===== src/rtl/serial_arith_pkg.sv =====
// Shared definitions for the bit-serial arithmetic blocks: control FSM states
// and the default operand width.
package serial_arith_pkg;

    localparam int unsigned DEFAULT_WIDTH = 8;

    typedef enum logic [1:0] {
        IDLE  = 2'd0,
        SHIFT = 2'd1,
        DONE  = 2'd2
    } state_t;

endpackage


===== src/rtl/full_subtractor.sv =====
// One-bit subtractor cell: d = x - y - bin, with borrow-out.
module full_subtractor (
    input  logic x,
    input  logic y,
    input  logic bin,
    output logic d,
    output logic bout
);

    assign d    = x ^ y ^ bin;
    assign bout = (~x & y) | (~(x ^ y) & bin);

endmodule


===== src/rtl/bit_serial_subtractor.sv =====
// Bit-serial two's-complement subtractor (a - b - bin), LSB first, with an
// internal start/busy/done sequencer. Optional signed overflow: BSS_OVERFLOW_EN.
module bit_serial_subtractor
    import serial_arith_pkg::*;
#(
    parameter int unsigned WIDTH = DEFAULT_WIDTH
) (
    input  logic             clk,
    input  logic             rst,
    input  logic             start,
    input  logic [WIDTH-1:0] a,
    input  logic [WIDTH-1:0] b,
    input  logic             bin,
    output logic             busy,
    output logic             done,
    output logic [WIDTH-1:0] diff,
    output logic             bout
`ifdef BSS_OVERFLOW_EN
    ,
    output logic             ovf
`endif
);

    localparam int unsigned CW = (WIDTH > 1) ? $clog2(WIDTH) : 1;
    localparam logic [CW-1:0] LAST_CNT = CW'(WIDTH - 1);

    state_t           state;
    state_t           state_next;
    logic             accept;
    logic             last;

    logic [WIDTH-1:0] a_sr;
    logic [WIDTH-1:0] b_sr;
    logic [WIDTH-1:0] sipo;
    logic [WIDTH-1:0] sipo_next;
    logic [CW-1:0]    cnt;
    logic             borrow;
    logic             cell_d;
    logic             cell_bo;

    full_subtractor u_cell (
        .x    (a_sr[0]),
        .y    (b_sr[0]),
        .bin  (borrow),
        .d    (cell_d),
        .bout (cell_bo)
    );

    assign sipo_next = {cell_d, sipo[WIDTH-1:1]};

    // State register
    always_ff @(posedge clk) begin
        if (rst) begin
            state <= IDLE;
        end else begin
            state <= state_next;
        end
    end

    // Next-state and control decode
    always_comb begin
        state_next = state;
        accept     = 1'b0;
        last       = 1'b0;
        case (state)
            IDLE: begin
                if (start) begin
                    accept     = 1'b1;
                    state_next = SHIFT;
                end
            end
            SHIFT: begin
                if (cnt == LAST_CNT) begin
                    last       = 1'b1;
                    state_next = DONE;
                end
            end
            DONE: begin
                if (start) begin
                    accept     = 1'b1;
                    state_next = SHIFT;
                end else begin
                    state_next = IDLE;
                end
            end
            default: state_next = IDLE;
        endcase
    end

`ifdef BSS_OVERFLOW_EN
    logic a_sign;
    logic b_sign;

    // Sign bits latched at start; ovf registered with the final result bit
    always_ff @(posedge clk) begin
        if (rst) begin
            a_sign <= 1'b0;
            b_sign <= 1'b0;
            ovf    <= 1'b0;
        end else if (accept) begin
            a_sign <= a[WIDTH-1];
            b_sign <= b[WIDTH-1];
        end else if (last) begin
            ovf <= (a_sign != b_sign) && (cell_d != a_sign);
        end
    end
`endif

    // Datapath: operand shift registers, borrow FF, SIPO and result outputs
    always_ff @(posedge clk) begin
        if (rst) begin
            a_sr   <= '0;
            b_sr   <= '0;
            sipo   <= '0;
            cnt    <= '0;
            borrow <= 1'b0;
            busy   <= 1'b0;
            done   <= 1'b0;
            diff   <= '0;
            bout   <= 1'b0;
        end else begin
            done <= last;
            if (accept) begin
                a_sr   <= a;
                b_sr   <= b;
                borrow <= bin;
                cnt    <= '0;
                sipo   <= '0;
                busy   <= 1'b1;
            end else if (state == SHIFT) begin
                a_sr   <= a_sr >> 1;
                b_sr   <= b_sr >> 1;
                borrow <= cell_bo;
                sipo   <= sipo_next;
                if (last) begin
                    busy <= 1'b0;
                    diff <= sipo_next;
                    bout <= cell_bo;
                end else begin
                    cnt <= cnt + CW'(1);
                end
            end
        end
    end

endmodule


===== config.mk =====
export PLATFORM = ihp-sg13g2
export DESIGN_NAME = bit_serial_subtractor
export DESIGN_NICKNAME = d
export VERILOG_FILES = /design/src/rtl/serial_arith_pkg.sv /design/src/rtl/full_subtractor.sv /design/src/rtl/bit_serial_subtractor.sv
export SDC_FILE = /design/constraint.sdc
export NUM_CORES = 1
export LEC_CHECK = 0
export ABC_AREA = 1
export BUFFER_PORTS_ARGS = -buffer_cell sg13g2_buf_4
export CAP_MARGIN = 20
export CORE_MARGIN = 17
export CORE_UTILIZATION = 40
export CTS_CLUSTER_SIZE = 8
export DETAILED_ROUTE_END_ITERATION = 10
export SYNTH_ARGS = -nofsm -noshare
export SYNTH_HDL_FRONTEND = slang
export SYNTH_SLANG_ARGS = --single-unit
export TNS_END_PERCENT = 20

===== constraint.sdc =====
create_clock -name clk -period 0.8 [get_ports clk]
set_input_delay 0.24 -clock clk [delete_from_list [all_inputs] [get_ports clk]]
set_output_delay 0.24 -clock clk [all_outputs]
set_load 0.005 [all_outputs]

==> impl_metrics.ini, run 1 <==
[outcome]
status = finished with violations
violations = setup timing

[route]
routed_wl_mm = 5.57
via_per_inst = 4.95
vias = 1470
drt_pass1_iterations = 4
wl_per_cell_um = 18.7
drt_iter0_markers = 43
ant_nets = 0
wl_metal2_mm = 3.29
wl_metal4_um = 66
drcViolationCount = 0
wl_metal3_mm = 2.21

[timing]
slew_violations = 0
setup_viol = 17
tightest_slew_ns = 0.190
setup_ws_ns = -0.0608
rsz0062_at_grt = true
fmaxAchievable_ghz = 1.16
hold_ws_ns = 0.165
skew_ns = 0.00507
tns_ns = -0.641
final.period_utilization = 1.08
slew-limit-headroom = 0.924
drv_fanout = 0
hold_violations = 0
period_needed_ns = 0.861

[setup_path]
cp.arrival_ns = 0.96
worstRegToRegCells = 7
crit_fanout = 5
regToRegStartpoint = state[0]
start_kind = register
worstReg2RegEnd = b_sr[4]
critPathCaptureType = register
crit_path_start = state[0]
crit_path_end = b_sr[4]
ff2ff_setup_slack_ns = -0.06
worst_ep_required_time_ns = 0.90
critical_path_class = register to register

[place]
place_ws_ns = -0.0909
place_congestion = 0.463
placedCellCount = 287
port-buffer-count = 30
hpwlAfterDp_mm = 4.15

[final_layout]
final_common_cell = tiehi
nets = 319
final_cell_mix = 40 x tiehi, 38 x buf_4, 29 x dfrbpq_1
instances_no_fill = 297
syn2layout_area_growth_pct = 40.9
antenna_cells = 0
drive_above_1_share = 0.340

[floorplan]
row_count = 23
initial_core_util = 0.416
die_x_um = 124
io-pin-count = 31
n_tap_cell = 0
die-area_mm2 = 0.0153
chipHeight_um = 124
core_mm2 = 0.00776

[synth]
yosys.area.top_type_share = 0.607
ys_top_cells_by_area = dfrbpq_1 61%, nand2_1 9.2%, a21oi_1 6.7%
synth.avg_cell_area_um2 = 16.7
ys_seq_elements = 40
yosys.area.top_type = dfrbpq_1
yosysWarnings = 1
ys_types = 19
synth-seq-area-share = 0.607
syn_inst = 193
synth_area_mm2 = 0.00323

[power]
p_leak_nw = 226
ir_drop_v = 0.00755
total_power_mw = 4.06
power_density_mw_per_mm2 = 892

[clock_network]
cts_buffers = 9
cts_sinks = 40
cts_max_level = 3
cts-root-buf = buf_4
clk_pin_slew_ns = 0.04
cts_max_path_buffers = 2
cts_tree = done
clock_latency_ns = 0.23
holdBufCountCts = 0

[global_routing]
grt_pass1_wl_mm = 9.22
grt_usage = 0.0546
grt_start_max_net_pins = 9
antenna_found_initial = 0
grt_overflow_total = 0
first_global_vias = 1529

[min_path]
hp-class = input port to register

[run]
maxCapViolations = 0
-- state kept, by name, indices dropped and copies added, names as in the netlist --
signal and flops:
busy 1, a_sr 8, borrow 1, state 2, b_sr 8, diff 8
bout 1, sipo 7, cnt 3, done 1
-- cell families after synthesis --
| kind of cell | count (synthesis) | share of synthesized area |
|---|---|---|
| other | 1 | 0.00225 |
| AOI/OAI and AO/OA | 48 | 0.144 |
| DFF | 40 | 0.607 |
| and+or+nand+nor | 80 | 0.195 |
| buffers and inverters | 24 | 0.0528 |
-- metal layers --
metal	GRT usage	part of all wire	vias up
Metal5	0	0	-
Metal4	0	0.012	0
Metal3	0.0775	0.40	15
Metal2	0.151	0.59	608
Metal1	-	-	847
-- synth_stat cells --
| master | number |
|---|---|
| dfrbpq_1 | 40 |
| nor2b_1 | 2 |
| nand2b_1 | 3 |
| inv_2 | 3 |
| nand2_1 | 41 |
| tiehi | 1 |
| o21ai_1 | 8 |
| nor2_1 | 18 |
| buf_1 | 5 |
| nand3_1 | 8 |
| nor3_1 | 2 |
| a21oi_1 | 24 |
| inv_1 | 13 |
| nor4_1 | 1 |
| buf_8 | 1 |
| a22oi_1 | 16 |
| nor2_2 | 3 |
| buf_2 | 2 |
| nand2_2 | 2 |
-- worst max-delay path, cell delays in order, from the launching register on --
cell      delay [ns]
dfrbpq_2        0.19
inv_4           0.03
nor2_2          0.04
buf_2           0.09
nor2_2          0.14
buf_8           0.12
nand2_2         0.05
a21oi_2         0.08
-- how the worst min path moves through the flow --
stage	depth (start not counted)	end	slack (ns)	startpoint
finish	2	a_sr[1]	0.17	rst
global route	2	a_sr[1]	0.15	rst
CTS	2	a_sr[1]	0.16	rst
detailed placement	2	diff[4]	0.29	diff[4]
global placement	2	b_sr[6]	0.29	b_sr[6]
floorplan	1	cnt[0]	0.28	cnt[0]
-- where the power goes --
part | switching (mW) | internal (mW)
combinational | 0.191 | 0.170
clock | 0.436 | 0.412
sequential | 0.0381 | 2.81
total | 0.666 | 3.40
-- cell type report --
| cell class | instances | area [um2] |
|---|---|---|
| inverter | 16 | 102 |
| fill | 434 | 3210 |
| timing repair buffer | 64 | 835 |
| tie | 40 | 290 |
| multi-input combinational | 128 | 1220 |
| clock buffer | 9 | 131 |
| sequential | 40 | 1980 |
-- timing repair --
item                                    in CTS  in global routing
gates resized for setup                      6                 46
pin swaps                                    0                  8
setup buffers                                0                  1
endpoints found under the setup margin      33                 46
-- per-stage QoR --
| stage | util | instance area [um2] |
|---|---|---|
| floorplan | - | 3520 |
| global placement | 0.537 | 4170 |
| detailed placement | 0.537 | 4170 |
| CTS | 0.556 | 4320 |
| global route | 0.586 | 4550 |
| finish | 0.586 | 4550 |
No activity file was read; power rests on OpenSTA's default activity.
==> inputs of run 2 (changes only) <==
Settings changed: CORE_UTILIZATION 40 to 30.
==> run 2 against run 1 <==
Net effect:
- the run still ends with setup timing unresolved
- clock power down 2%
- worst hold slack better by 0.041 ns
- cell area up 2.4%
- clock skew down 0.0025 ns
- critical path depth unchanged
- wire length up 2.2%
- sequential power about the same
- via count up 0.48%
- global-route usage down 1.1 points
- count of clock-buffer cells in the layout unchanged
- combinational power up 11%
- first-iteration DRC count up 63%
==> impl_metrics.ini, run 2 (same netlist as run 1, synthesis figures left out) <==
[timing]
hold_ws_ns = 0.206
hold_violations = 0
period_needed_ns = 0.848
fmaxAchievable_ghz = 1.18
skew_ns = 0.00259
tightest_slew_ns = 0.169
setup_viol = 33
drv_fanout = 0
slew_violations = 0
final.period_utilization = 1.06
rsz0062_at_grt = true
setup_ws_ns = -0.0484
slew-limit-headroom = 0.933

[setup_path]
cpMostUsedCell = buf_8
cp.arrival_ns = 0.95
crit_fanout = 8
worstReg2RegEnd = a_sr[6]
critical_path_class = register to register
critPathCaptureType = register
regToRegStartpoint = state[0]
cp_cell_sequence = inv_4, nor2_2, buf_2, buf_8, buf_8, a22oi_1, a21oi_1
worstRegToRegCells = 7
start_kind = register
ff2ff_setup_slack_ns = -0.05
worst_ep_required_time_ns = 0.91
slowest_stage = dfrbpq_2
max_stage_delay_ns = 0.21

[global_routing]
grt_overflow_total = 0
first_global_vias = 1545
antenna_found_initial = 0
grt_pass1_wl_mm = 9.11
grt_usage = 0.0431
grt_start_max_net_pins = 9

[place]
place_ws_ns = -0.100
place_congestion = 0.472
port-buffer-count = 30
hpwlAfterDp_mm = 4.32

[min_path]
worstHoldStart = a[7]
whs_endpoint = a_sr[7]
hp-class = input port to register
hold_depth = 3

[floorplan]
io-pin-count = 31
die_x_um = 138
core_mm2 = 0.0101
row_count = 26
initial_core_util = 0.319
die-area_mm2 = 0.0190
chipHeight_um = 138
n_tap_cell = 0

[route]
ant_nets = 0
wl_per_cell_um = 19.0
routed_wl_mm = 5.69
drt_pass1_iterations = 4
vias = 1477
drt_iter0_markers = 70
drcViolationCount = 0
via_per_inst = 4.92

[final_layout]
drive_above_1_share = 0.327
reg_top3 = a_sr: 8 flops, b_sr: 8 flops, diff: 8 flops
antenna_cells = 0
nets = 322
n_fill_cell = 616
seq_area_mm2 = 0.00197
multiInputGateArea_mm2 = 0.00120
final_cell_mix = 40 x tiehi, 40 x buf_4, 34 x dfrbpq_1
syn2layout_area_growth_pct = 44.2

[clock_network]
cts_max_path_buffers = 2
cts_max_level = 3
cts_sinks = 40
clock_latency_ns = 0.23
cts_buffers = 9
clk_pin_slew_ns = 0.04
cts-root-buf = buf_4
cts_tree = done

[power]
p_leak_nw = 370
p_comb_frac = 0.098
internal-power_mw = 3.43
ir_drop_v = 0.00623
pwr-share-clk = 0.204
seq_power_share = 0.698
power_density_mw_per_mm2 = 876
swShare = 0.160
p_sw_uw = 652

[outcome]
status = finished with violations
violations = setup timing

[run]
maxCapViolations = 0
## run 2: changes by cell type in the layout (fill, tap and decap cells not counted), sizes merged
cell / delta
buf: +3
## run 2: worst max-delay path, delay by kind of cell, from the launching register on
family	cells	cell delay (ns)
and+or+nand+nor	1	0.08
DFF	1	0.21
buffers and inverters	4	0.29
AOI/OAI and AO/OA	2	0.14
## run 2: power by group through the flow
stage | logic (mW) | clock network (mW) | registers, mW
6_report | 0.401 | 0.832 | 2.85
5_1_grt | 0.446 | 0.950 | 2.85
4_1_cts | 0.374 | 0.873 | 2.84
3_5_place_dp | 0.341 | 0 | 2.87
3_3_place_gp | 0.335 | 0 | 2.87
2_1_floorplan | 0.175 | 0 | 2.86
## run 2: layout make-up
type | instances | area share
repair buffers | 67 | 0.207
multi-input cells | 128 | 0.257
clock buffers | 9 | 0.0280
tie cells | 40 | 0.0623
inverters | 16 | 0.0226
flip-flops and latches | 40 | 0.423
## run 2: stage by stage
step / cell area [um2] / TNS, ns / power (mW) / std cells / utilization
detailed placement: 4240 / -1.71 / 3.21 / 286 / 0.418
floorplan: 3520 / 0 / 3.04 / 232 / -
CTS: 4460 / -0.895 / 4.09 / 298 / 0.440
finish: 4660 / -0.819 / 4.08 / 300 / 0.459
global placement: 4240 / -1.11 / 3.21 / 286 / 0.418
global route: 4660 / -3.15 / 4.25 / 300 / 0.459
## run 2: layer usage
layer / routed length, um / global-route usage / up-vias
Metal1: - / - / 853
Metal2: 3260 / 0.109 / 614
Metal3: 2420 / 0.0687 / 10
Metal4: 18 / 0 / 0
Metal5: 0 / 0 / -
## run 2: timing repair
action                     in CTS  in global routing
setup buffers                   3                  2
pin swaps                       4                 12
setup endpoints to repair      35                 45
hold buffers                    0                  0
resized for setup              12                 35
## run 2: worst max path at each step
stage               startpoint  cells after the start  endpoint
finish                state[0]                      7   a_sr[6]
global route          state[0]                      7   b_sr[7]
CTS                   state[0]                      6   diff[2]
detailed placement    state[0]                      6   sipo[3]
global placement      state[0]                      6   sipo[4]
floorplan                start                      6   a_sr[0]
==> inputs of run 3 (changes only) <==
Settings changed: CORE_ASPECT_RATIO set to 1.75.
==> run 3 against run 2 <==
Net effect:
- the run still ends with setup timing unresolved
- clock skew is 0.0015 ns higher
- fmax rose by 2.7%
- sequential share of layout area rose by 1.6 points
- largest power group unchanged
- worst hold slack improved by 0.0022 ns
- clock power increased by 0.5%
- first-iteration DRC count fell by 17%
- final cell count shrank 1.7%
- register-to-register slack better by 0.02 ns
- via count is 0.20% lower
- cell area shrank 3.5%
- core utilization shrank 2.3 points
==> impl_metrics.ini, run 3 (same netlist as run 1, synthesis figures left out) <==
[timing]
tightest_slew_ns = 0.158
fmaxAchievable_ghz = 1.21
skew_ns = 0.00407
final.period_utilization = 1.03
setup_viol = 23
hold_violations = 0
rsz0062_at_grt = true
period_needed_ns = 0.826
setup_ws_ns = -0.0259
slew-limit-headroom = 0.937
slew_violations = 0
hold_ws_ns = 0.208
drv_fanout = 0

[final_layout]
drive_above_1_share = 0.275
reg_top3 = a_sr: 8 flops, b_sr: 8 flops, diff: 8 flops
final_util = 0.437
syn2layout_area_growth_pct = 39.1
stdcell_area_mm2 = 0.00449
nets = 317
final_common_cell = buf_4
final_cell_mix = 42 x buf_4, 40 x tiehi, 39 x nand2_1
antenna_cells = 0
n_fill_cell = 626

[route]
via_per_inst = 5.00
routed_wl_mm = 5.68
vias = 1474
drt_iter0_markers = 58
drcViolationCount = 0
drt_pass1_iterations = 4
ant_nets = 0
wl_per_cell_um = 19.3

[clock_network]
cts_max_level = 3
holdBufCountCts = 0
clk_pin_slew_ns = 0.04
cts_sinks = 40
cts_max_path_buffers = 2
cts_tree = done
clock_latency_ns = 0.23
cts-root-buf = buf_4
cts_buffers = 9

[global_routing]
grt_usage = 0.0456
antenna_found_initial = 0
grt_overflow_total = 0
first_global_vias = 1547
grt_pass1_wl_mm = 9.27
grt_start_max_net_pins = 9

[run]
maxCapViolations = 0

[floorplan]
n_tap_cell = 0
die-area_mm2 = 0.0193
die_x_um = 112
row_count = 35
core_mm2 = 0.0103
io-pin-count = 31
initial_core_util = 0.314
chipHeight_um = 171

[place]
place_congestion = 0.461
placed_cell_area_mm2 = 0.00421
port-buffer-count = 30
hpwlAfterDp_mm = 4.45
place_ws_ns = -0.0616

[power]
p_leak_nw = 389
ir_drop_v = 0.00545
total_power_mw = 4.05
power_density_mw_per_mm2 = 902

[setup_path]
cp.arrival_ns = 0.92
critical_path_class = register to register
worst_ep_required_time_ns = 0.90
crit_fanout = 8
start_kind = register
max_stage_delay_ns = 0.20
slowest_stage = dfrbpq_2
critPathCaptureType = register
cp_cell_sequence = inv_4, nor2_2, buf_8, buf_4, a22oi_1, a21oi_1

[min_path]
hp-class = input port to register

[outcome]
status = finished with violations
violations = setup timing
==> run 3: cell count changes in the layout (fill, tap and decap cells not counted), moves of 2 or more <==
cell and change:
nand2_1 +13, nand2_2 -13, buf_8 -5, a21oi_1 +4, a21oi_2 -4, buf_4 +2
dfrbpq_1 -2, dfrbpq_2 +2
==> run 3: what timing repair did <==
action / 4_1_cts / 5_1_grt
setup buffers: 2 / 0
endpoints found under the setup margin: 32 / 42
endpoints found under the hold margin: 0 / 0
pin swaps: 4 / 3
resized for setup: 13 / 14
==> run 3: worst paths after layout <==
| kind | slack (ns) | cells after the start | startpoint | endpoint |
|---|---|---|---|---|
| setup / recovery | -0.03 | 6 | state[0] | a_sr[1] |
| hold / removal | 0.21 | 3 | a[7] | a_sr[7] |
| setup reg to reg | -0.03 | 6 | state[0] | a_sr[1] |
| hold reg to reg | 0.30 | 2 | busy | busy |
==> run 3: layout make-up <==
cell class,count,area [um2],share of cell area
Inverter,16,107,0.0238
Multi-Input combinational cell,128,1130,0.252
Clock buffer,9,131,0.0291
Timing Repair Buffer,62,858,0.191
Sequential cell,40,1970,0.439
Tie cell,40,290,0.0646
==> run 3: metrics by stage <==
step	setup TNS (ns)	std cells
2_1_floorplan	0	232
3_3_place_gp	-0.742	285
3_5_place_dp	-0.972	285
4_1_cts	-0.509	296
5_1_grt	-1.99	295
6_report	-0.264	295
==> run 3: report_power, final <==
group          internal (mW)  total, mW  switching, mW
clock network          0.412      0.836          0.424
logic                  0.184      0.367          0.183
registers               2.81       2.85         0.0362
==> run 3: critical path: cells and delay by family (launching register included) <==
family | cells | cell delay [ns]
AOI/OAI and AO/OA | 2 | 0.16
buffers and inverters | 3 | 0.25
DFF | 1 | 0.20
and+or+nand+nor | 1 | 0.08
==> run 3: metal layers <==
metal   share of wire  GRT usage  vias up  wire length, um
Metal4         0.0079          0        0               45
Metal1              -          -      843                -
Metal2           0.65      0.137      614             3690
Metal5              0          0        -                0
Metal3           0.34     0.0552       17             1940
